### src/rtl/vedic4_seq_mult.sv
// Sequential 4x4 Vedic (Urdhva-Tiryagbhyam) multiplier sharing one 6-bit adder over three steps.
// Optional VEDIC4_BACK_TO_BACK_EN: accept a new start in DONE and go straight to ADD1.

module sixbit_adder (
    input  logic [5:0] x,
    input  logic [5:0] y,
    output logic [5:0] sum
);
    assign sum = x + y;
endmodule

module vedic4_seq_mult #(
    parameter int unsigned STALL_CYCLES = 0
) (
    input  logic       clk,
    input  logic       rst,
    input  logic       start,
    input  logic [3:0] a,
    input  logic [3:0] b,
    output logic       busy,
    output logic       done,
    output logic [7:0] p
);

    typedef enum logic [2:0] {
        StIdle,
        StAdd1,
        StWait1,
        StAdd2,
        StWait2,
        StAdd3,
        StDone
    } state_t;

    // Last stall count value; unused when STALL_CYCLES is zero.
    localparam logic [2:0] CntLast = 3'((STALL_CYCLES == 0) ? 0 : STALL_CYCLES - 1);

    state_t     state_q, state_d;
    logic [3:0] a_q, b_q;
    logic [5:0] t_q;
    logic [3:0] u_hi_q;
    logic [2:0] cnt_q, cnt_d;
    logic [7:0] p_q;
    logic       done_q;
    logic       capture;

    logic [3:0] q0, q1, q2, q3;
    logic [5:0] add_x, add_y, add_sum;

    assign q0 = {2'b00, a_q[1:0]} * {2'b00, b_q[1:0]};
    assign q1 = {2'b00, a_q[3:2]} * {2'b00, b_q[1:0]};
    assign q2 = {2'b00, a_q[1:0]} * {2'b00, b_q[3:2]};
    assign q3 = {2'b00, a_q[3:2]} * {2'b00, b_q[3:2]};

    sixbit_adder u_adder (
        .x   (add_x),
        .y   (add_y),
        .sum (add_sum)
    );

    always_comb begin
        add_x = 6'd0;
        add_y = 6'd0;
        case (state_q)
            StAdd1: begin
                add_x = {2'b00, q1};
                add_y = {2'b00, q2};
            end
            StAdd2: begin
                add_x = t_q;
                add_y = {4'b0000, q0[3:2]};
            end
            StAdd3: begin
                add_x = {2'b00, u_hi_q};
                add_y = {2'b00, q3};
            end
            default: ;
        endcase
    end

    always_comb begin
        state_d = state_q;
        cnt_d   = cnt_q;
        capture = 1'b0;
        case (state_q)
            StIdle: begin
                if (start) begin
                    capture = 1'b1;
                    state_d = StAdd1;
                end
            end
            StAdd1: begin
                if (STALL_CYCLES > 0) begin
                    state_d = StWait1;
                    cnt_d   = 3'd0;
                end else begin
                    state_d = StAdd2;
                end
            end
            StWait1: begin
                if (cnt_q == CntLast) state_d = StAdd2;
                else                  cnt_d   = cnt_q + 3'd1;
            end
            StAdd2: begin
                if (STALL_CYCLES > 0) begin
                    state_d = StWait2;
                    cnt_d   = 3'd0;
                end else begin
                    state_d = StAdd3;
                end
            end
            StWait2: begin
                if (cnt_q == CntLast) state_d = StAdd3;
                else                  cnt_d   = cnt_q + 3'd1;
            end
            StAdd3: state_d = StDone;
            StDone: begin
`ifdef VEDIC4_BACK_TO_BACK_EN
                if (start) begin
                    capture = 1'b1;
                    state_d = StAdd1;
                end else begin
                    state_d = StIdle;
                end
`else
                state_d = StIdle;
`endif
            end
            default: state_d = StIdle;
        endcase
    end

    always_ff @(posedge clk or posedge rst) begin
        if (rst) begin
            state_q <= StIdle;
            a_q     <= 4'd0;
            b_q     <= 4'd0;
            t_q     <= 6'd0;
            u_hi_q  <= 4'd0;
            cnt_q   <= 3'd0;
            p_q     <= 8'h00;
            done_q  <= 1'b0;
        end else begin
            state_q <= state_d;
            cnt_q   <= cnt_d;
            done_q  <= (state_d == StDone);
            if (capture) begin
                a_q <= a;
                b_q <= b;
            end
            if (state_q == StAdd1) t_q <= add_sum;
            // Low two bits of U go straight to the product; only the carry part is kept.
            if (state_q == StAdd2) begin
                u_hi_q   <= add_sum[5:2];
                p_q[1:0] <= q0[1:0];
                p_q[3:2] <= add_sum[1:0];
            end
            if (state_q == StAdd3) p_q[7:4] <= add_sum[3:0];
        end
    end

    assign busy = (state_q != StIdle);
    assign done = done_q;
    assign p    = p_q;

endmodule
### config.mk
export PLATFORM = ihp-sg13g2
export DESIGN_NAME = vedic4_seq_mult
export DESIGN_NICKNAME = d
export VERILOG_FILES = /design/src/rtl/vedic4_seq_mult.sv
export SDC_FILE = /design/constraint.sdc
export NUM_CORES = 1
export LEC_CHECK = 0
export ABC_AREA = 0
export BUFFER_PORTS_ARGS = -buffer_cell sg13g2_buf_1
export CORE_MARGIN = 22
export CORE_UTILIZATION = 45
export DETAILED_ROUTE_END_ITERATION = 10
export PLACE_DENSITY = 0.71
export SYNTH_ARGS = -nofsm -noshare
export SYNTH_HDL_FRONTEND = slang
export SYNTH_SLANG_ARGS = --single-unit
### constraint.sdc
create_clock -name clk -period 1.4 [get_ports clk]
set_input_delay 0.28 -clock clk [delete_from_list [all_inputs] [get_ports clk]]
set_output_delay 0.28 -clock clk [all_outputs]
set_load 0.02 [all_outputs]
---- Yosys cells after proc, flatten, opt, wreduce, memory -nomap -nowiden ----
Index checks and enable logic that the tools add are counted.
storage, ports and cells
  bits in registers ....................... 33
  bits in latches ......................... 0
  bits in writable memories ............... 0
  bits in read-only memories .............. 0
  input bits .............................. 11
  memories kept ........................... 0
cells by class
  add/subtract/negate cells ............... 2
  multipliers ............................. 4
  div/mod/pow operators ................... 0
  $lt $le $gt $ge ......................... 0
  equal/unequal tests ..................... 6
  shift-type cells ........................ 0
  multiplexer cells ....................... 8
  bitwise operators ....................... 1
  reductions and logical operators ........ 5
operators with widths
  cell                 number
  $pmux 3 s6           1
  $pmux 6 s3           1
  $mul 2x2->4          4
  $pmux 4 s3           1
  $eq 3x3->1 const B   3
  $mux 3               3
  $add 6x4->6          1
  $eq 3x2->1 const B   2
  $logic_not 3->1      2
  $add 3x1->3 const B  1
  $eq 3x1->1 const B   1
  $reduce_bool 3->1    1
  $mux 1               2
  $reduce_and 2->1     1
  $reduce_or 2->1      1
  $not 1->1            1

---- Logic depth before layout (Yosys ltp) ----
Gate-level depths: netlist of the first run.
  word-level depth ........................ 4
  gate-level depth with buffers ........... 9
  mapped depth without buffers ............ 9

---- Cells and area by module ----
From an unflattened synthesis of the first run, not the netlist that was laid out.
unflattened totals
  cell total of the unflattened synthesis .. 177
  area, all modules ....................... 3273.0 um2
by module, submodules not included
  module           times used  cells each  area an instance (um2)  sequential area each (um2)
  vedic4_seq_mult  1           144         2917.4                  1616.6
  sixbit_adder     1           33          355.6                   0.0

---- Worst setup path before layout of the first run ----
Ideal clock, no wire load.
  kind .................................... register -> register
  start point ............................. reg state_q[0]
  end point ............................... reg u_hi_q[3]
  arrival time ............................ 1.207 ns
  required time ........................... 1.272 ns
  setup slack ............................. 0.064 ns
  stages on the path, launching flop included .. 10
  buffers on the path ..................... 1
  period minus slack after synthesis ...... 1.336 ns
  path through ............................ dfrbpq_1 buf_8 nor2b_2 nand4_1 a22oi_1 nor2_1 a21oi_2 nand4_1 xor2_1 o21ai_1
between the ends
  word-level cells in the longest chain between the ends .. 3
  elaborated cells between the ends (all ways) .. 6
RTL lines
  element                                          RTL line  text
  from (decl)                                      38        state_t state_q, state_d;
  from (signal assigned)                           135       state_q <= StIdle;
  from (signal assigned)                           144       state_q <= state_d;
  $eq 3x3->1, or another cell as far along         64        case (state_q)
  $pmux 6 s3 / $pmux 4 s3 (equally long branches)  64
  $add 6x4->6                                      9         assign sum = x + y;
  to (signal assigned)                             154       u_hi_q <= add_sum[5:2];
  to (decl)                                        41        logic [3:0] u_hi_q;
Parallel ways exist; a longest one is shown, timed or not.
A chain may end at the register's enable or synchronous reset.

---- Worst setup path after layout of the first run ----
  start point ............................. reg state_q[0]
  end point ............................... reg t_q[4]
between the ends
  word-level cells in the longest chain between the ends .. 3
  elaborated cells between the ends (all ways) .. 6
RTL lines
  element                                          RTL line  text
  $eq 3x3->1, or another cell as far along         64
  $pmux 6 s3 / $pmux 4 s3 (equally long branches)  64
  $add 6x4->6                                      9
  to (signal assigned)                             151       if (state_q == StAdd1) t_q <= add_sum;
  to (decl)                                        40        logic [5:0] t_q;
Parallel ways exist; a longest one is shown, timed or not.

==> flow_summary.ini, run 1 <==
[run_status]
status = finished with violations
violations = negative setup slack

[worst_setup_path]
crit_family = simple AND/OR/NAND/NOR gates
slowest_delay_ns = 0.21
slowest_stage = dfrbpq_2
critPathMaxFanout = 6
critPathCapture = t_q[4]
crit_cells = 9
crit_start = state_q[0]
crit_buf_inv = 1
crit_top_cell = nand3_1
worst-setup-path-type = reg -> reg
r2r_cells = 9
cp.arrival_ns = 1.56
cp.required_ns = 1.51
start_kind = flip-flop
rrSetupSlack_ns = -0.05
worstSetupEndpointType = flip-flop
crit_chain = nor2b_2 -> nand3_1 -> a22oi_1 -> nor2_1 -> a21oi_2 -> buf_2 -> nand3_1 -> a21oi_1 -> mux2_1
rr_startpoint = state_q[0]
reg2reg_to = t_q[4]

[synthesis]
post-synth-top-area-fraction = 0.502
syn_area_per_cell_sq_um = 17.1
synth.top_cells.by_count = 33 x dfrbpq_1, 33 x nand2_1, 19 x o21ai_1
ys_warn_count = 1
yosys.area.top_type = dfrbpq_1
syn-num-nets = 199
ys_types = 31
synth.ff_latch_count = 33
synth.yosys.seq_area_share = 0.502
synthCells = 188
synth_ff_type = dfrbpq_1
synth_area_leaders = dfrbpq_1 50%, mux2_1 7.9%, nand2_1 7.4%
netlist_area_sq_um = 3220

[die]
row_count = 22
coreArea_sq_um = 7030
num_io_pins = 21
die_height_um = 129
start_util = 0.458
tapCellCount = 0
die_w_um = 129
die-area_sq_um = 16500

[route]
drtIter0Drc = 108
wl_metal2_mm = 3.14
ant_nets = 0
wl_mm = 6.19
dr.pass1.iters = 4
vias = 1608
drc = 0
wl_metal3_mm = 2.73
via_per_inst = 5.78
detail_route.wl_per_cell_um = 22.3
dr_wl_metal4_um = 311

[final_layout]
drive_gt1_frac = 0.162
syn_to_final_growth_pct = 25.1
antennaDiodeCount = 0
nets = 284

[global_route]
grt_usage = 0.0561
antenna_found_initial = 0
grt_pass1_vias = 1667
grt_pass1_wl_mm = 9.83
grt_max_degree = 9
overflow = 0

[cts]
cts_buffers = 9
clock_latency_ns = 0.23
htreeDepth = 3
tritoncts = done
clockBufferDepth = 2
cts_root_buf = buf_4
cts.sinks = 33
path_clk_slew_ns = 0.04

[timing]
timing.fmax_mhz = 690
tns_ns = -0.163
finalHoldViolations = 0
rsz0062_at_grt = yes
max_slew_margin = 0.907
setup_slack_ns = -0.0503
finClkSkew_ns = 0.00568
post-route-min-period_ns = 1.45
drv_fanout = 0
fin_crit_sh = 1.04
report.final.slew_viol_count = 0
worst_hold_slack_ns = 0.239
worst_pin_slew_ns = 0.233
setup_viol = 5

[place]
io_buffers = 20
place.gp.congestion = 0.483
dp_slack_ns = -0.0890
dpl.hpwl_mm = 4.35

[job]
max_cap_violations = 0

[power]
p_per_area_nw_per_um2 = 990
p_leak_nw = 210
peakVddDrop_mv = 8.57

[hold_path]
hold_depth = 2
hp-class = in -> reg
-- worst register-to-register path, stage by stage (launching register included) --
cell      delay, ns
dfrbpq_2       0.21
nor2b_2        0.19
nand3_1        0.15
a22oi_1        0.17
nor2_1         0.11
a21oi_2        0.12
buf_2          0.11
nand3_1        0.09
a21oi_1        0.09
mux2_1         0.10
-- metal layers --
layer / up-vias / GRT usage / part of all wire
Metal1: 846 / - / -
Metal2: 704 / 0.137 / 0.51
Metal3: 58 / 0.0915 / 0.44
Metal4: 0 / 0.00117 / 0.050
Metal5: - / 0 / 0
-- kinds of logic (layout without fill, tap and decap cells) --
| family | count (synthesis) | count (layout) | share of synthesized area |
|---|---|---|---|
| compound gates | 34 | 34 | 0.107 |
| xor+xnor | 14 | 14 | 0.0631 |
| buf+inv | 14 | 104 | 0.0355 |
| mux | 14 | 14 | 0.0789 |
| flops | 33 | 33 | 0.502 |
| simple gates | 79 | 79 | 0.214 |
-- worst min path at each step --
| stage | startpoint | endpoint |
|---|---|---|
| global placement | p[7] | p[7] |
| detailed placement | p[7] | p[7] |
| global route | b[3] | b_q[3] |
| finish | b[3] | b_q[3] |
| CTS | b[3] | b_q[3] |
| floorplan | cnt_q[2] | cnt_q[2] |
-- flip-flops by register name (all words and copies together) (netlist names) --
signal and flops:
cnt_q 3, a_q 4, u_hi_q 4, state_q 3
p 8, t_q 6, done 1, b_q 4
-- cells in the final DEF, fill, tap and decap left out, types with 3 or more instances in the layout --
cell,instances
buf_1,67
nor3_1,3
nand3_1,8
nand2_1,32
xor2_1,6
mux2_1,14
and2_1,8
dfrbpq_1,25
nor2_1,3
buf_4,10
buf_2,9
a22oi_1,6
nand2b_1,4
xnor2_1,8
o21ai_1,19
nand2_2,4
a21oi_1,4
or2_1,3
dfrbpq_2,8
inv_1,13
buf_8,3
-- power breakdown --
group	internal (W)	total [W]	switching (W)
sequential	0.00174	0.00193	0.000187
clock	0.000250	0.000484	0.000234
combinational	0.000750	0.00158	0.000826
-- stage by stage --
step | area, sq um | cells | util | total power, W
detailed placement | 3580 | 237 | 0.509 | 0.00322
global route | 4030 | 278 | 0.573 | 0.00424
finish | 4030 | 278 | 0.573 | 0.00399
floorplan | 3220 | 188 | - | 0.00282
CTS | 3910 | 272 | 0.556 | 0.00384
global placement | 3580 | 237 | 0.509 | 0.00319
-- timing repair --
action                     CTS  global route
gates cloned                 0             0
gates resized for setup      8            18
hold endpoints to repair     0             0
hold buffers                 0             0
setup endpoints to repair   11            13
pin swaps                    9            13
setup buffers               19             7
-- layout make-up --
| class | count | area [sq um] |
|---|---|---|
| fillers | 385 | 3000 |
| flip-flops and latches | 33 | 1630 |
| multi-input cells | 141 | 1520 |
| repair buffers | 80 | 653 |
| clock buffers | 9 | 131 |
| inverters | 8 | 50.8 |
| clock inverters | 7 | 38.1 |
Power figures use the tool's default switching activity.
==> run 2, diff against run 1 <==
CTS_BUF_LIST = sg13g2_buf_8   (was default)
==> flow_summary.ini, run 2 (synthesized netlist as in run 1, its figures left out) <==
[power]
pwr-share-clk = 0.177
seq_power_share = 0.451
p_per_area_nw_per_um2 = 1030
power_w = 0.00427
netSwitchingPower_w = 0.00129
comb_power_share = 0.372
p_int_w = 0.00298
p_sw_frac = 0.303
p_leak_nw = 206
peakVddDrop_mv = 11.3

[run_status]
violations = negative setup slack
status = finished with violations

[global_route]
grt_max_degree = 9
grtUsagemetal4 = 0
use_metal3 = 0.0929
use_metal2 = 0.136
grt_usage = 0.0560
top_usage_layer = Metal2
antenna_found_initial = 0
grt_pass1_vias = 1650
grt_pass1_wl_mm = 9.83
overflow = 0

[timing]
drv_fanout = 0
max_slew_margin = 0.909
finClkSkew_ns = 0.00410
setup_viol = 5
tns_ns = -0.172
rsz0062_at_grt = yes
worst_pin_slew_ns = 0.229
finalHoldViolations = 0
timing.fmax_mhz = 677
fin_crit_sh = 1.06
report.final.slew_viol_count = 0
setup_slack_ns = -0.0781
post-route-min-period_ns = 1.48

[route]
wl_mm = 6.26
wl_metal2_mm = 3.30
via_per_inst = 5.73
detail_route.wl_per_cell_um = 22.2
dr.pass1.iters = 4
dr_wl_metal4_um = 188
wl_metal3_mm = 2.77
ant_nets = 0
drtIter0Drc = 95
vias = 1615
drc = 0

[place]
place.gp.congestion = 0.483
dp_slack_ns = -0.0890
dpl.hpwl_mm = 4.35
placedCellCount = 237
io_buffers = 20

[worst_setup_path]
rrSetupSlack_ns = -0.08
crit_chain = nor2b_2 -> buf_2 -> buf_1 -> a22oi_1 -> o21ai_1 -> buf_2 -> nor2_2 -> a21oi_2 -> buf_2 -> nand3_1 -> a21oi_1 -> mux2_1
slowest_delay_ns = 0.19
critPathMaxFanout = 5
crit_cells = 12
crit_top_cell = buf_2
critPathCapture = t_q[4]
slowest_stage = dfrbpq_2
crit_family = buffers and inverters
crit_buf_inv = 4
cp.required_ns = 1.45
worst-setup-path-type = reg -> reg
cp.arrival_ns = 1.53
crit_start = state_q[0]
reg2reg_to = t_q[4]
rr_startpoint = state_q[0]
worstSetupEndpointType = flip-flop
r2r_cells = 12
start_kind = flip-flop

[final_layout]
final_cells = 282
nFillCells = 378
layout_commonest_cell = buf_1
syn_to_final_growth_pct = 28.2
postLayoutCoreUtil = 0.588
mostFrequentLayoutCells = 69 x buf_1, 31 x nand2_1, 29 x dfrbpq_1, 19 x o21ai_1, 14 x mux2_1
regArea_sq_um = 1620
drive_gt1_frac = 0.156
antennaDiodeCount = 0
multiInputGateArea_sq_um = 1520
nets = 288
largest_register_ffs = 8

[die]
num_io_pins = 21
die_height_um = 129
start_util = 0.458
row_count = 22
die_w_um = 129
coreArea_sq_um = 7030
die-area_sq_um = 16500
tapCellCount = 0

[hold_path]
hp-class = reg -> reg
hold_depth = 1

[cts]
cts_hold_buf = 0
cts_root_buf = buf_8
cts_buffers = 9
cts.sinks = 33
clock_latency_ns = 0.17
htreeDepth = 3
tritoncts = done
path_clk_slew_ns = 0.03
clockBufferDepth = 2

[job]
max_cap_violations = 0
run 2: repair_timing:
action | CTS | global route
endpoints found under the setup margin | 9 | 13
resized for setup | 9 | 13
hold endpoints to repair | 0 | 0
setup buffers | 21 | 10
pin swaps | 11 | 14
run 2: metal layers:
metal	share of wire	up-vias
Metal1	-	855
Metal2	0.53	723
Metal4	0.030	0
Metal5	0	-
Metal3	0.44	37
run 2: worst reg2reg max path, stage by stage, from the launching register on:
cell	delay, ns
dfrbpq_2	0.19
nor2b_2	0.17
buf_2	0.12
buf_1	0.07
a22oi_1	0.06
o21ai_1	0.05
buf_2	0.11
nor2_2	0.05
a21oi_2	0.11
buf_2	0.11
nand3_1	0.10
a21oi_1	0.11
mux2_1	0.11
run 2: final cells by class:
class / count / share of cell area
clock inverters: 7 / 0.00923
inverters: 8 / 0.0123
repair buffers: 84 / 0.165
flip-flops and latches: 33 / 0.393
multi-input cells: 141 / 0.369
clock buffers: 9 / 0.0514
run 2: worst min path at each step:
| stage | start | end |
|---|---|---|
| after global placement | p[7] | p[7] |
| final | cnt_q[2] | cnt_q[2] |
| after global routing | b[0] | b_q[0] |
| after floorplan | cnt_q[2] | cnt_q[2] |
| after detailed placement | p[7] | p[7] |
| after CTS | cnt_q[2] | cnt_q[2] |
run 2: per-stage QoR:
step / cell area, sq um / hold slack, ns
after global routing: 4130 / 0.285
after global placement: 3580 / 0.271
final: 4130 / 0.279
after CTS: 4010 / 0.282
after detailed placement: 3580 / 0.275
after floorplan: 3220 / 0.261
run 2: power groups by stage:
stage | registers [W] | clock network (W) | logic [W]
after floorplan | 0.00192 | 0 | 0.000899
after global placement | 0.00191 | 0 | 0.00128
after detailed placement | 0.00192 | 0 | 0.00130
after CTS | 0.00192 | 0.000782 | 0.00145
after global routing | 0.00196 | 0.000827 | 0.00174
final | 0.00193 | 0.000757 | 0.00159
==> run 3, diff against run 2 <==
MAX_ROUTING_LAYER = Metal4   (was default)
SYNTH_HIERARCHICAL = 1   (was default)
==> flow_summary.ini, run 3 <==
[final_layout]
largest_register_ffs = 8
syn_to_final_growth_pct = 23.7
final_cells = 269
mostFrequentLayoutCells = 73 x buf_1, 29 x dfrbpq_1, 26 x nand2_1, 21 x mux2_1, 14 x inv_1
layout_commonest_cell = buf_1
postLayoutCoreUtil = 0.573
nets = 275
nFillCells = 391
regArea_sq_um = 1620
multiInputGateArea_sq_um = 1530
antennaDiodeCount = 0
drive_gt1_frac = 0.130

[worst_setup_path]
crit_cells = 10
worst-setup-path-type = reg -> reg
crit_buf_inv = 2
slowest_delay_ns = 0.21
worstSetupEndpointType = flip-flop
cp.arrival_ns = 1.60
crit_chain = inv_2 -> buf_1 -> nand4_1 -> o21ai_1 -> nand2_1 -> a221oi_1 -> nor4_2 -> o21ai_1 -> xnor2_1 -> mux2_1
crit_family = compound AO/OA/AOI/OAI gates
slowest_stage = dfrbpq_2
crit_top_cell = o21ai_1
start_kind = flip-flop
r2r_cells = 10
cp.required_ns = 1.45
critPathMaxFanout = 7

[global_route]
overflow = 0
grt_max_degree = 9
antenna_found_initial = 0
grt_usage = 0.0680
grt_pass1_vias = 1477
grt_pass1_wl_mm = 8.70

[synthesis]
yosys.area.top_type = dfrbpq_1
ys_warn_count = 4
synth_compound_area_frac = 0.0742
post-synth-top-area-fraction = 0.494
synth_area_leaders = dfrbpq_1 49%, mux2_1 12%, nand2_1 6.0%
synth_comb_area_leader = simple AND/OR/NAND/NOR gates
muxShareOfSynthArea = 0.141
ys_types = 26
yosys.area_share.simple = 0.165
synthXorXnorAreaFrac = 0.0798
synth_ff_type = dfrbpq_1
syn_area_per_cell_sq_um = 18.5
synthCells = 177
synth.yosys.seq_area_share = 0.494
synth.top_cells.by_count = 33 x dfrbpq_1, 27 x nand2_1, 21 x mux2_1
synth.ff_latch_count = 33
synth.most_common_cell = dfrbpq_1
netlist_area_sq_um = 3270

[cts]
clockBufferDepth = 2
cts.sinks = 33
cts_root_buf = buf_8
htreeDepth = 3
clock_latency_ns = 0.17
cts_buffers = 9
path_clk_slew_ns = 0.03
cts_hold_buf = 0
tritoncts = done

[hold_path]
hold_depth = 1
hp-class = reg -> reg

[timing]
report.final.slew_viol_count = 0
worst_pin_slew_ns = 0.214
max_slew_margin = 0.915
finClkSkew_ns = 0.00300
drv_fanout = 0
setup_viol = 10
timing.fmax_mhz = 647
finalHoldViolations = 0
rsz0062_at_grt = yes
setup_slack_ns = -0.146
post-route-min-period_ns = 1.55
fin_crit_sh = 1.10

[route]
vias = 1392
drtIter0Drc = 46
dr.pass1.iters = 4
detail_route.wl_per_cell_um = 19.9
wl_metal3_mm = 2.39
via_per_inst = 5.17
drc = 0
ant_nets = 0
dr_wl_metal4_um = 73
wl_mm = 5.35
wl_metal2_mm = 2.88

[die]
num_io_pins = 21
die_height_um = 129
coreArea_sq_um = 7070
start_util = 0.463
tapCellCount = 0
row_count = 22
die_w_um = 129
die-area_sq_um = 16700

[run_status]
violations = negative setup slack
status = finished with violations

[power]
peakVddDrop_mv = 17.1
power_w = 0.00435
p_per_area_nw_per_um2 = 1070
p_leak_nw = 211

[job]
max_cap_violations = 0

[place]
placedCellCount = 250
place.gp.congestion = 0.614
dp_slack_ns = -0.202
io_buffers = 20
dpl.hpwl_mm = 4.29
run 3: cell count changes after synthesis, moves of 4 or more:
cell,change
mux2_1,+7
mux2_2,+4
nand2_1,-6
nor3_1,-4
o21ai_1,-9
run 3: cell families after synthesis:
| group | count (synthesis) |
|---|---|
| simple gates | 63 |
| flops | 33 |
| mux | 25 |
| compound gates | 24 |
| xor+xnor | 18 |
| buf+inv | 13 |
| other cells | 1 |
run 3: path summary, 6_finish.rpt:
path                       startpoint         end  slack (ns)
hold / removal               cnt_q[2]    cnt_q[2]        0.28
setup / recovery           state_q[2]      t_q[5]       -0.15
min in group asynchronous         rst  state_q[0]        0.43
setup reg to reg           state_q[2]      t_q[5]       -0.15
hold reg to reg              cnt_q[2]    cnt_q[2]        0.28
max in group asynchronous         rst        p[5]        0.68
run 3: area by class of cell:
cell class / count / area share
inverter: 8 / 0.0112
sequential: 33 / 0.401
tie: 4 / 0.00717
clock buffer: 9 / 0.0524
timing repair buffer: 78 / 0.142
multi-input combinational: 130 / 0.377
clock inverter: 7 / 0.00941
run 3: stage by stage:
stage,cell area [sq um],hold slack (ns),setup TNS (ns)
2_1_floorplan,3320,0.261,-0.825
3_3_place_gp,3760,0.272,-0.776
3_5_place_dp,3760,0.279,-1.28
4_1_cts,4040,0.288,-1.03
5_1_grt,4050,0.287,-2.15
6_report,4050,0.283,-1.09
run 3: timing repair:
action,in CTS,in global routing
pin swaps,8,11
gates resized for setup,3,7
endpoints found under the hold margin,0,0
endpoints found under the setup margin,10,13
setup buffers,3,0
run 3: where the power goes:
part           internal (W)  switching, W
clock network      0.000486      0.000268
registers           0.00183      0.000149
logic              0.000826      0.000796
total               0.00314       0.00121
run 3: layer usage:
layer,vias to the layer above,part of all wire,track usage
Metal4,0,0.014,0
Metal5,-,0,-
Metal1,802,-,-
Metal2,574,0.54,0.119
Metal3,16,0.45,0.0808
